<file path="src/rtl/ped_pkg.sv">
// Shared types and default timing constants for the pedestrian request controller.
package ped_pkg;

  typedef enum logic [2:0] {
    ST_IDLE     = 3'd0,
    ST_REQ      = 3'd1,
    ST_WALK     = 3'd2,
    ST_CLEAR    = 3'd3,
    ST_RELEASE  = 3'd4,
    ST_COOLDOWN = 3'd5
  } ped_state_t;

  localparam int unsigned WALK_CYCLES_DEF  = 16;
  localparam int unsigned CLEAR_CYCLES_DEF = 8;
  localparam int unsigned FLASH_DIV_DEF    = 2;
  localparam int unsigned MIN_GAP_DEF      = 4;
  localparam int unsigned SYNC_STAGES_DEF  = 2;

  function automatic int unsigned ped_max4(input int unsigned a, input int unsigned b,
                                           input int unsigned c, input int unsigned d);
    int unsigned m;
    m = a;
    if (b > m) m = b;
    if (c > m) m = c;
    if (d > m) m = d;
    return m;
  endfunction

endpackage

</file>
<file path="src/rtl/ped_sync.sv">
// Multi-flop synchronizer for asynchronous level inputs; chain clears to 0 on reset.
module ped_sync #(
  parameter int STAGES = 2,
  parameter int W      = 1
) (
  input  logic         clk_i,
  input  logic         rst_ni,
  input  logic [W-1:0] d_i,
  output logic [W-1:0] q_o
);

  logic [STAGES-1:0][W-1:0] chain_q;

  always_ff @(posedge clk_i) begin
    if (!rst_ni) chain_q <= '0;
    else         chain_q <= {chain_q[STAGES-2:0], d_i};
  end

  assign q_o = chain_q[STAGES-1];

endmodule

</file>
<file path="src/rtl/ped_request_ctrl.sv">
// Pedestrian-side initiator of the 4-phase req/grant crossing handshake:
// button sync + edge detect, request, WALK, flashing CLEAR, release and cooldown.
module ped_request_ctrl
  import ped_pkg::*;
#(
  parameter int unsigned WALK_CYCLES  = WALK_CYCLES_DEF,
  parameter int unsigned CLEAR_CYCLES = CLEAR_CYCLES_DEF,
  parameter int unsigned FLASH_DIV    = FLASH_DIV_DEF,
  parameter int unsigned MIN_GAP      = MIN_GAP_DEF,
  parameter int unsigned SYNC_STAGES  = SYNC_STAGES_DEF
) (
  input  logic clk_ped,
  input  logic rst_ped_n,
  input  logic button,
  input  logic grant_async,
  output logic req,
  output logic walk,
  output logic waiting,
  output logic busy
);

  localparam int unsigned CMAX = ped_max4(WALK_CYCLES, CLEAR_CYCLES, FLASH_DIV, MIN_GAP);
  localparam int          CW   = $clog2(CMAX) + 1;

  localparam logic [CW-1:0] WALK_LOAD  = CW'(WALK_CYCLES - 1);
  localparam logic [CW-1:0] CLEAR_LOAD = CW'(CLEAR_CYCLES - 1);
  localparam logic [CW-1:0] FDIV_LOAD  = CW'(FLASH_DIV - 1);
  localparam logic [CW-1:0] GAP_LOAD   = CW'(MIN_GAP - 1);
  localparam logic [CW-1:0] ONE        = CW'(1);

  logic button_s, grant_s, btn_q, press;

  ped_state_t    state_q, state_d;
  logic [CW-1:0] cnt_q, cnt_d;
  logic [CW-1:0] fdiv_q, fdiv_d;
  logic          flash_q, flash_d;
  logic          pending_q, pending_d;
  logic          req_q, req_d, walk_q, walk_d, waiting_q, waiting_d, busy_q, busy_d;

  ped_sync #(.STAGES(SYNC_STAGES), .W(1)) u_sync_button (
    .clk_i (clk_ped),
    .rst_ni(rst_ped_n),
    .d_i   (button),
    .q_o   (button_s)
  );

  ped_sync #(.STAGES(SYNC_STAGES), .W(1)) u_sync_grant (
    .clk_i (clk_ped),
    .rst_ni(rst_ped_n),
    .d_i   (grant_async),
    .q_o   (grant_s)
  );

  assign press = button_s & ~btn_q;

  always_ff @(posedge clk_ped) begin
    if (!rst_ped_n) begin
      state_q   <= ST_IDLE;
      cnt_q     <= '0;
      fdiv_q    <= '0;
      flash_q   <= 1'b0;
      pending_q <= 1'b0;
      btn_q     <= 1'b0;
      req_q     <= 1'b0;
      walk_q    <= 1'b0;
      waiting_q <= 1'b0;
      busy_q    <= 1'b0;
    end else begin
      state_q   <= state_d;
      cnt_q     <= cnt_d;
      fdiv_q    <= fdiv_d;
      flash_q   <= flash_d;
      pending_q <= pending_d;
      btn_q     <= button_s;
      req_q     <= req_d;
      walk_q    <= walk_d;
      waiting_q <= waiting_d;
      busy_q    <= busy_d;
    end
  end

  always_comb begin
    state_d   = state_q;
    cnt_d     = cnt_q;
    fdiv_d    = fdiv_q;
    flash_d   = flash_q;
    pending_d = pending_q;
    case (state_q)
      ST_IDLE: begin
        if (press || pending_q) begin
          state_d   = ST_REQ;
          pending_d = 1'b0;
        end
      end
      ST_REQ: begin
        if (grant_s) begin
          state_d = ST_WALK;
          cnt_d   = WALK_LOAD;
        end
      end
      ST_WALK: begin
        // A dropped grant is a traffic abort and beats counter expiry.
        if (!grant_s) begin
          state_d = ST_RELEASE;
        end else if (cnt_q == '0) begin
          state_d = ST_CLEAR;
          cnt_d   = CLEAR_LOAD;
          flash_d = 1'b1;
          fdiv_d  = FDIV_LOAD;
        end else begin
          cnt_d = cnt_q - ONE;
        end
      end
      ST_CLEAR: begin
        if (!grant_s || cnt_q == '0) begin
          state_d = ST_RELEASE;
        end else begin
          cnt_d = cnt_q - ONE;
          if (fdiv_q == '0) begin
            flash_d = ~flash_q;
            fdiv_d  = FDIV_LOAD;
          end else begin
            fdiv_d = fdiv_q - ONE;
          end
        end
      end
      ST_RELEASE: begin
        if (!grant_s) begin
          state_d = ST_COOLDOWN;
          cnt_d   = GAP_LOAD;
        end
      end
      ST_COOLDOWN: begin
        if (cnt_q == '0) state_d = ST_IDLE;
        else             cnt_d   = cnt_q - ONE;
      end
      default: state_d = ST_IDLE;
    endcase
    // Presses while the crossing is in progress coalesce into one follow-up request.
    if (press && (state_q == ST_WALK || state_q == ST_CLEAR ||
                  state_q == ST_RELEASE || state_q == ST_COOLDOWN))
      pending_d = 1'b1;
  end

  // Outputs derive from the next state so they switch on the same edge as the state.
  always_comb begin
    req_d     = (state_d == ST_REQ) || (state_d == ST_WALK) || (state_d == ST_CLEAR);
    walk_d    = (state_d == ST_WALK) || ((state_d == ST_CLEAR) && flash_d);
    waiting_d = (state_d == ST_REQ);
    busy_d    = (state_d != ST_IDLE);
  end

  assign req     = req_q;
  assign walk    = walk_q;
  assign waiting = waiting_q;
  assign busy    = busy_q;

endmodule

</file>
<file path="config.mk">
export PLATFORM = asap7
export DESIGN_NAME = ped_request_ctrl
export DESIGN_NICKNAME = d
export VERILOG_FILES = /design/src/rtl/ped_pkg.sv /design/src/rtl/ped_sync.sv /design/src/rtl/ped_request_ctrl.sv
export SDC_FILE = /design/constraint.sdc
export NUM_CORES = 1
export LEC_CHECK = 0
export BUFFER_PORTS_ARGS = -buffer_cell BUFx4_ASAP7_75t_R
export CORE_ASPECT_RATIO = 1.2
export CORE_MARGIN = 1
export CORE_UTILIZATION = 50
export CORNER = WC
export CTS_CLUSTER_DIAMETER = 5
export DETAILED_ROUTE_END_ITERATION = 7
export PLACE_DENSITY_LB_ADDON = 0.12
export SYNTH_ARGS = -nofsm -noshare
export SYNTH_HDL_FRONTEND = slang
export SYNTH_SLANG_ARGS = --single-unit
</file>
<file path="constraint.sdc">
# times in ps, capacitances in fF
create_clock -name clk_ped -period 1020 [get_ports clk_ped]
set_input_delay 204 -clock clk_ped [delete_from_list [all_inputs] [get_ports clk_ped]]
set_output_delay 204 -clock clk_ped [all_outputs]
set_load 0.5 [all_outputs]
</file>
* Word-level counts from Yosys, hierarchy flattened
Cells that the tools add are included.
** Operators by class
- Add/subtract/negate cells :: 2
- Equality and inequality tests :: 14
- Muxes and demuxes :: 28
- Bitwise gates (word level) :: 3
- Reduce and logical (&&, ||, !) cells :: 22
** Operators by type and width (number)
- 5-bit two-way mux :: 10
- 5-bit one-hot mux with 5 select lines :: 1
- 3-bit two-way mux :: 7
- 3-bit one-hot mux with 6 select lines :: 1
- 3-bit by 2-bit equality test with 1-bit output (second input constant) :: 4
- 5-bit zero test :: 2
- 5-bit one-hot mux with 2 select lines :: 1
- 5-bit by 1-bit subtractor with 5-bit output (second input constant) :: 2
- 1-bit logical OR :: 8
- 2-bit != test (second input constant) :: 4
- 1-bit two-way mux :: 7
- 3-bit by 1-bit equality test with 1-bit output (second input constant) :: 2
- 3-bit equality test (second input constant) :: 2
- 6-bit AND reduction :: 1
- 2-bit nonzero test :: 3
- 5-bit nonzero test :: 1
- 2-bit by 1-bit != test with 1-bit output (second input constant) :: 2
- 4-bit AND reduction :: 1
- 3-bit zero test :: 1
- 3-bit nonzero test :: 1
- 1-bit logical AND :: 2
- 1-bit NOT :: 2
- 1-bit one-hot mux with 2 select lines :: 1
- 2-bit AND reduction :: 1
- 2 further kinds :: 2
** Word-level totals
- Bits in registers :: 24
- Bits of input ports :: 4
- Output and inout bits :: 4
- Logic and storage cells :: 83

* Logic depth before layout (Yosys ltp)
Gate-level depths: netlist of the first run.
- Depth in word-level cells :: 8
- Gate-level depth with buffers :: 8
- Depth with buffers taken out :: 5

* By module
From an unflattened synthesis of the first run, not the netlist that was laid out.
** Unflattened totals
- Cells, all modules :: 158
- Area total of the unflattened synthesis :: 19.829 um^2
** Modules (own cells, without submodules)
- ped_request_ctrl :: times used 1, cells an instance 146, area an instance 17.875 um^2, seq. area each 5.832 um^2
- ped_sync :: times used 2, cells an instance 6, area an instance 0.977 um^2, seq. area each 0.583 um^2

* Worst setup path before layout of the first run
Ideal clock, no wire load.
- Path kind :: register to register
- Start point :: reg cnt_q[1]
- End point :: reg req_q, in the netlist req
- Setup time :: 7.9 ps
- Arrival :: 416.9 ps
- Data required time :: 1012.1 ps
- Path slack :: 595.2 ps
- Cell stages (with the launch flop) :: 8
- Buffers on the path :: 2
- Clock period less this slack :: 424.8 ps
- Cell sequence :: DFFHQNx1 -> AND5x2 -> BUFx12f -> XNOR2x1 -> NOR2x2 -> OR3x1 -> OA211x2 -> BUFx6f
** On the way
- Word-level cells in the longest chain between the ends :: 7
- Elaborated cells between the ends (all ways) :: 12
- Classes of those cells :: 3 x eq/ne; 5 x mux; 4 x reduce/logical
** Ends and longest elaborated chain
- from (decl) :: RTL line ped_request_ctrl.sv:34 : logic [CW-1:0] cnt_q, cnt_d;
- from (signal assigned) :: RTL line ped_request_ctrl.sv:70 : cnt_q <= cnt_d;
- 5-bit zero test (*) :: RTL line ped_request_ctrl.sv:105, ped_request_ctrl.sv:115, ped_request_ctrl.sv:134
- 3-bit two-way mux / 1-bit logical OR (equally long branches) :: RTL line ped_request_ctrl.sv:105, ped_request_ctrl.sv:115
- 3-bit two-way mux, on equally long branches :: RTL line ped_request_ctrl.sv:103, ped_request_ctrl.sv:115
- 3-bit one-hot mux with 6 select lines (*) :: RTL line ped_request_ctrl.sv:88 : case (state_q)
- 3-bit by 1-bit equality test with 1-bit output / 3-bit by 2-bit equality test with 1-bit output (equally long branches) :: RTL line ped_request_ctrl.sv:147 : req_d = (state_d == ST_REQ) || (state_d == ST_WALK) || (state_d == ST_CLEAR);
- 1-bit logical OR :: RTL line ped_request_ctrl.sv:147
- 1-bit logical OR (*) :: RTL line ped_request_ctrl.sv:147
- to (signal assigned) :: RTL line ped_request_ctrl.sv:75 : req_q <= req_d;
- to (decl) :: RTL line ped_request_ctrl.sv:38 : logic req_q, req_d, walk_q, walk_d, waiting_q, waiting_d, busy_q, busy_d;
Every way passes the cells marked *; elsewhere a longest branch is shown, timed or not.
A chain may end at the register's enable or synchronous reset.

* Worst setup path after layout of the first run
- Start point :: reg state_q[0]
- End point :: reg cnt_q[0]
** On the way
- Word-level cells in the longest chain between the ends :: 3
- Elaborated cells between the ends (all ways) :: 13
- Classes of those cells :: 10 x eq/ne; 1 x mux; 2 x reduce/logical
** Ends and longest elaborated chain
- from (decl) :: RTL line ped_request_ctrl.sv:33 : ped_state_t state_q, state_d;
- from (signal assigned) :: RTL line ped_request_ctrl.sv:69 : state_q <= state_d;
- 3-bit by 2-bit equality test with 1-bit output, or another cell as far along :: RTL line ped_request_ctrl.sv:88
- 5-bit nonzero test (no source line), or another cell as far along
- 6-bit AND reduction (no source line)
Several ways; a longest one is shown, not always the timed one.

==> results of run 1 <==
[routing by layer]
metal / global-route usage, % / wire [um] / vias up
M1: - / - / 553
M2: 11.73 / 114 / 725
M3: 12.36 / 174 / 44
M4: 1.374 / 16 / 10
M5: 1.531 / 5 / 0
M6: 0 / 0 / 0
M7: 0 / 0 / -
[registers in the layout, indices dropped and copies added (netlist names)]
| signal | cells |
|---|---|
| cnt_q | 5 |
| fdiv_q | 5 |
| state_q | 3 |
| btn_q | 1 |
| busy | 1 |
| flash_q | 1 |
| pending_q | 1 |
| req | 1 |
| u_sync_button.chain_q | 1 |
| u_sync_button.q_o | 1 |
| u_sync_grant.chain_q | 1 |
| u_sync_grant.q_o | 1 |
| waiting | 1 |
| walk | 1 |
[kinds of logic after synthesis]
family,Yosys count,synth area share (%)
AND/OR/NAND/NOR,57,25.79
flip-flops,24,33.01
XOR/XNOR,5,3.851
buffers and inverters,42,13.69
AO/OA/AOI/OAI,43,23.66
[power breakdown]
part	internal (mW)	switching (mW)	total (mW)
Combinational	0.00244	0.00225	0.00491
Clock	0.00275	0.00683	0.00959
Sequential	0.0224	0.000608	0.0231
[placed cells by master, fill, tap and decap left out, drive strengths merged, types with 5 or more instances in the layout]
cell type	count
INV	22
OR3	6
AND3	8
AND2	11
AO21	12
BUF	10
NOR2	5
DFFHQN	24
OAI21	5
AND4	5
OA211	10
NAND2	16
[through the flow]
stage          total power [mW]  cell area (um2)
2_1_floorplan           0.02887            21.20
3_3_place_gp            0.02887            21.45
3_5_place_dp            0.02894            21.45
4_1_cts                 0.03800            21.74
5_1_grt                 0.03885            21.74
6_report                0.03759            21.74
[worst max-delay path, stage by stage (launching register included)]
cell and delay, ps:
DFFHQNx1 159, INVx1 112, AO211x2 76, AO22x1 76
AO21x1 47, OA211x2 39
[path summary, 6_finish.rpt]
| kind | from | to | slack, ps | depth (start not counted) |
|---|---|---|---|---|
| hold reg to reg | u_sync_grant.chain_q[0] | u_sync_grant.q_o | 90 | 2 |
| setup / recovery | state_q[0] | cnt_q[0] | 495 | 5 |
| setup reg to reg | state_q[0] | cnt_q[0] | 495 | 5 |
| hold / removal | u_sync_grant.chain_q[0] | u_sync_grant.q_o | 90 | 2 |
[final cells by class]
type / instances / share of cell area (%)
clock buffer: 3 / 1.006
clock inverter: 1 / 0.3353
inverter: 21 / 4.225
multi-input combinational: 105 / 51.98
sequential: 24 / 32.19
tap: 52 / 6.975
timing repair buffer: 7 / 3.286
==> results.cfg, run 1 <==
[sta]
slew_headroom_pct = 42.69
tns_ps = 0
tightest_slew_ps = 183.4
period_minus_slack_ps = 524.6
final_hold_viol_count = 0
setup_ws_ps = 495.4
holdWs_ps = 90.36
finalClockSkew_ps = 7.325
grt_setup_unrepaired = false
finalCritPeriodShare_pct = 51.43
fmax_ghz = 1.906
drv_slew = 0
final-setup-viol-count = 0

[clocking]
clockRootBuffer = BUFx2
cts_tree = done
clock_path_buffers = 2
cts_hold_buf = 0
cts_made_buffers = 3
cts-resized-gates = 0
htreeDepth = 1
clk_latency_ps = 74
clk_pin_slew_ps = 66
cts.sinks = 24
cts_setup_buffers = 0

[power]
vdd_drop_max_mv = 1.137
power.static_leakage_nw = 292.3
p_per_area_nw_per_um2 = 1729

[setup_path]
arrival_ps = 585
startpoint_type = register
crit_path_max_fanout = 15
path_class = register to register
worstPathRequired_ps = 1081
cp-end-kind = register

[logic_synthesis]
yosys-top-cells-area = DFFHQNx1, NAND2x1, OA211x2, BUFx2, AO21x1
netlist.top_cell.by_area = DFFHQNx1
ys_seq_area_share_pct = 33.01
yosysMostFrequentCell = DFFHQNx1
synth.cell_area_um2 = 21.20
ys_ff_latch = 24
synth.avg_cell_area_um2 = 0.1240
synth_top_area_share_pct = 33.01
synthCells = 171
synth_warnings = 1
syn_nets = 175
synth_flop_cell = DFFHQNx1
yosys.cell_types.count = 36
synth.top_cells.by_count = DFFHQNx1, INVx1, NAND2x1
async_flop_share_pct = 0

[placed_design]
dp_slack_ps = 501.4
hpwl_um = 228.6
place.gp.congestion = 0.5189
place_inst = 209
port_buffers = 7

[die]
chipHeight_um = 9.133
initial_utilization_pct = 51.30
num_rows = 26
ioPinCount = 8
coreArea_um2 = 41.32
die_x_um = 7.944
die-area_um2 = 72.55

[route]
routedWlPerCell_um = 1.465
drt_iter0_drc = 74
ant_nets = 0
num_vias = 1332
viasPerCell = 6.254
drt_pass1_iterations = 4
routed_wl_um = 312
post-route-drc-count = 0

[layout]
layoutNonFillerInstCount = 213
drive_gt1_share_pct = 27.95
final_net_count = 166
nFillCells = 232
area_delta_synth_final_pct = 2.546
ff_latch_area_um2 = 6.998
n_antenna_cell = 0
multi_input_area_um2 = 11.30
fin_util_pct = 52.61

[global_routing]
first_global_vias = 1241
grt_start_max_net_pins = 27
grt_pass1_wl_um = 524
grtUsageTotal_pct = 5.629
overflow = 0

[worst_hold_path]
hold_path.class = register to register

[run_status]
outcome = complete, no violations

[job]
cap_viol_max_count = 0
No activity file was read; power rests on OpenSTA's default activity.
==> run 2: changes to the inputs <==
==> constraint.sdc (replaced) <==
# times in ps, capacitances in fF
create_clock -name clk_ped -period 550 [get_ports clk_ped]
set_input_delay 110 -clock clk_ped [delete_from_list [all_inputs] [get_ports clk_ped]]
set_output_delay 110 -clock clk_ped [all_outputs]
set_load 0.5 [all_outputs]
==> results.cfg, run 2 (synthesis results as in run 1) <==
[clocking]
clock_path_buffers = 2
cts-resized-gates = 0
cts_hold_buf = 0
clk_latency_ps = 76
cts_setup_buffers = 0
cts.sinks = 24
cts_tree = done
clockRootBuffer = BUFx2
htreeDepth = 1
cts_made_buffers = 3
clk_pin_slew_ps = 68

[worst_hold_path]
hold_path.class = input port to register
hold-path-cell-count = 2

[global_routing]
grt_start_max_net_pins = 27
grtUsageTotal_pct = 5.663
grt_use_m2_pct = 11.76
gr-max-usage-layer = M3
grt_pass1_wl_um = 534
grtUsagem4_pct = 1.434
overflow = 0
m3_usage_pct = 12.48
first_global_vias = 1278

[route]
post-route-drc-count = 0
routedWlPerCell_um = 1.426
num_vias = 1356
routed_wl_um = 308
drt_pass1_iterations = 2
drt_iter0_drc = 17
viasPerCell = 6.278
ant_nets = 0

[power]
total_power_mw = 0.06961
p_per_area_nw_per_um2 = 3170
power_frac_seq_pct = 60.7
p_sw_mw = 0.01805
intPower_mw = 0.05127
combPwrFrac_pct = 13.6
vdd_drop_max_mv = 1.529
p_clk_share_pct = 25.7
switching_share_pct = 25.93
power.static_leakage_nw = 296.6

[sta]
finalClockSkew_ps = 9.377
period_minus_slack_ps = 473.1
slew_headroom_pct = 55.74
final_hold_viol_count = 0
tightest_slew_ps = 141.6
grt_setup_unrepaired = false
final-setup-viol-count = 0
tns_ps = 0
finalCritPeriodShare_pct = 86.02
drv_slew = 0
fmax_ghz = 2.114

[die]
ioPinCount = 8
die-area_um2 = 72.55
initial_utilization_pct = 51.30
chipHeight_um = 9.133
die_x_um = 7.944
coreArea_um2 = 41.32
num_rows = 26

[layout]
drive_gt1_share_pct = 29.27
final_common_cell = DFFHQNx1
fin_util_pct = 53.14
n_antenna_cell = 0
most-common-layout-cells = DFFHQNx1, INVx1, NAND2x1
area_delta_synth_final_pct = 3.578
largest_registers = cnt_q x5, fdiv_q x5, state_q x3
layoutNonFillerInstCount = 216
final_net_count = 169

[placed_design]
port_buffers = 7
hpwl_um = 227.5
place_inst = 212
place.gp.congestion = 0.5183

[setup_path]
r2r_cells = 5
worstPathRequired_ps = 613
crit_path_max_fanout = 13
cp-end-kind = register
arrival_ps = 536
path_class = register to register
startpoint_type = register

[run_status]
outcome = complete, no violations

[job]
cap_viol_max_count = 0
[run 2: cell types whose count changed in the layout (fill, tap and decap cells not counted), sizes merged]
cell  change
BUF       +3
[run 2: critical path, cell delays in order, from the launching register on]
cell	delay, ps
DFFHQNx1	125
AND5x2	109
AO221x1	57
AO22x1	78
AO21x1	48
OA211x2	40
[run 2: power groups by stage]
stage	Clock (mW)	Combinational (mW)	Sequential [mW]
after floorplan	0	0.00930	0.0440
after global placement	0	0.00942	0.0440
after detailed placement	0	0.00949	0.0440
after CTS	0.0181	0.00950	0.0423
after global routing	0.0192	0.00997	0.0424
final	0.0179	0.00944	0.0423
[run 2: area by class of cell]
class	count	area [um2]
Fill cell	234	19.36
Timing Repair Buffer	10	0.9331
Inverter	21	0.9185
Clock buffer	3	0.2187
Multi-Input combinational cell	105	11.30
Sequential cell	24	6.998
Tap cell	52	1.516
Clock inverter	1	0.07290
[run 2: path summary, 6_finish.rpt]
| path | slack, ps | endpoint | startpoint |
|---|---|---|---|
| setup / recovery | 77 | cnt_q[0] | cnt_q[1] |
| hold / removal | 66 | u_sync_button.chain_q[0] | button |
| setup reg to reg | 77 | cnt_q[0] | cnt_q[1] |
| hold reg to reg | 81 | u_sync_grant.q_o | u_sync_grant.chain_q[0] |
[run 2: stage by stage]
step                      instance area (um2)  worst slack (ps)  hold slack, ps
after global routing                    21.96             62.33           61.12
after global placement                  21.67             92.04           91.51
after detailed placement                21.67             85.48           91.83
final                                   21.96             76.90           66.22
after floorplan                         21.20             125.2           86.46
after CTS                               21.96             77.91           64.75
[run 2: layer usage]
layer | vias to the layer above | routed length [um]
M7 | - | 0
M6 | 0 | 0
M5 | 0 | 6
M4 | 10 | 16
M3 | 56 | 168
M2 | 731 | 117
M1 | 559 | -
==> run 3: changes to the inputs <==
--- a/config.mk
+++ b/config.mk
@@ -12,7 +12,9 @@
 export CORNER = WC
 export CTS_CLUSTER_DIAMETER = 5
 export DETAILED_ROUTE_END_ITERATION = 7
-export PLACE_DENSITY_LB_ADDON = 0.12
+export GPL_TIMING_DRIVEN = 0
+export MAX_ROUTING_LAYER = M5
+export PLACE_DENSITY_LB_ADDON = 0.25
 export SYNTH_ARGS = -nofsm -noshare
 export SYNTH_HDL_FRONTEND = slang
 export SYNTH_SLANG_ARGS = --single-unit
==> results.cfg, run 3 (synthesis results as in run 1) <==
[run_status]
outcome = complete, no violations

[clocking]
cts_setup_buffers = 0
cts_tree = done
clk_latency_ps = 78
clockRootBuffer = BUFx2
clk_pin_slew_ps = 70
cts_made_buffers = 3
cts.sinks = 24
cts_hold_buf = 0
clock_path_buffers = 2
cts-resized-gates = 0
htreeDepth = 1

[route]
routedWlPerCell_um = 1.389
ant_nets = 0
top_layer_used = M5
wl_m4_um = 16
routed_wl_um = 325
routed-wl-m3_um = 174
wl_m2_um = 127
drt_pass1_iterations = 2
drt_iter0_drc = 47
viasPerCell = 5.991
num_vias = 1402
post-route-drc-count = 0

[setup_path]
startpoint_type = register
reg2reg_slack_ps = 94
crit_path_max_fanout = 10
arrival_ps = 535
timing.rr.end = req
path_class = register to register
cp-end-kind = register
r2r_cells = 7
r2r_start = cnt_q[1]
worstPathRequired_ps = 630

[global_routing]
overflow = 0
grtUsageTotal_pct = 7.794
grt_start_max_net_pins = 15
grt_pass1_wl_um = 566
first_global_vias = 1375

[sta]
final_hold_viol_count = 0
final-setup-viol-count = 0
finalClockSkew_ps = 9.741
slew_headroom_pct = 69.50
tns_ps = 0
fmax_ghz = 2.195
drv_slew = 0
period_minus_slack_ps = 455.6
grt_setup_unrepaired = false
finalCritPeriodShare_pct = 82.84
tightest_slew_ps = 97.60

[power]
power.static_leakage_nw = 348.2
p_per_area_nw_per_um2 = 3028
vdd_drop_max_mv = 1.705

[layout]
drive_gt1_share_pct = 36.26
n_antenna_cell = 0
final_net_count = 187
largest_registers = cnt_q x5, fdiv_q x5, state_q x3
fin_util_pct = 57.41
most-common-layout-cells = DFFHQNx1, INVx1, BUFx2
area_delta_synth_final_pct = 11.90
layoutNonFillerInstCount = 234
final_common_cell = DFFHQNx1

[worst_hold_path]
hold-path-cell-count = 2
whs_endpoint = u_sync_grant.chain_q[0]
hold_path.class = input port to register
hp-start = grant_async

[placed_design]
port_buffers = 7
place_inst = 230
place.gp.congestion = 0.5238
hpwl_um = 256.5

[die]
initial_utilization_pct = 51.30
chipHeight_um = 9.133
die-area_um2 = 72.55
num_rows = 26
ioPinCount = 8
die_x_um = 7.944
coreArea_um2 = 41.32

[job]
cap_viol_max_count = 0
run 3: changes by cell type in the layout (fill, tap and decap cells not counted), sizes merged:
cell	previous run	this run
BUF	13	31
run 3: cell type report:
type / instances / area, um2
timing repair buffer: 7 / 0.7144
inverter: 21 / 0.9185
multi-input combinational: 105 / 11.30
buffer: 21 / 1.983
sequential: 24 / 6.998
clock inverter: 1 / 0.07290
tap: 52 / 1.516
clock buffer: 3 / 0.2187
fill: 223 / 17.60
run 3: critical path: stages, from the launching register on:
cell	delay (ps)
DFFHQNx1	125
AND5x2	85
BUFx12f	37
XNOR2x1	39
NOR2x2	30
OR3x1	56
OA211x2	56
BUFx6f	27
run 3: layer usage:
metal,up-vias,global-route usage [%]
M7,-,-
M6,0,-
M5,0,1.757
M4,9,1.374
M3,50,12.82
M2,749,12.91
M1,594,-
run 3: how the worst max path moves through the flow:
stage / to / start / slack (ps) / depth (start not counted)
2_1_floorplan: req / cnt_q[1] / 125 / 7
3_3_place_gp: req / cnt_q[1] / 107 / 7
3_5_place_dp: req / cnt_q[1] / 106 / 7
4_1_cts: req / cnt_q[1] / 97 / 7
5_1_grt: req / cnt_q[1] / 85 / 7
6_report: req / cnt_q[1] / 94 / 7
run 3: metrics by stage:
stage	total power [mW]	area (um2)	hold WS, ps	worst slack [ps]
2_1_floorplan	0.05327	21.20	86.46	125.2
3_3_place_gp	0.05515	23.43	91.02	106.7
3_5_place_dp	0.05528	23.43	90.88	105.8
4_1_cts	0.07196	23.72	63.29	97.07
5_1_grt	0.07378	23.72	56.99	84.68
6_report	0.07183	23.72	64.78	94.38
run 3: power by group:
group / total, mW / internal (mW) / switching, mW / leakage [nW]
Clock: 0.0183 / 0.00512 / 0.0132 / 3.89
Combinational: 0.0112 / 0.00591 / 0.00497 / 282
Sequential: 0.0424 / 0.0416 / 0.000728 / 62.0
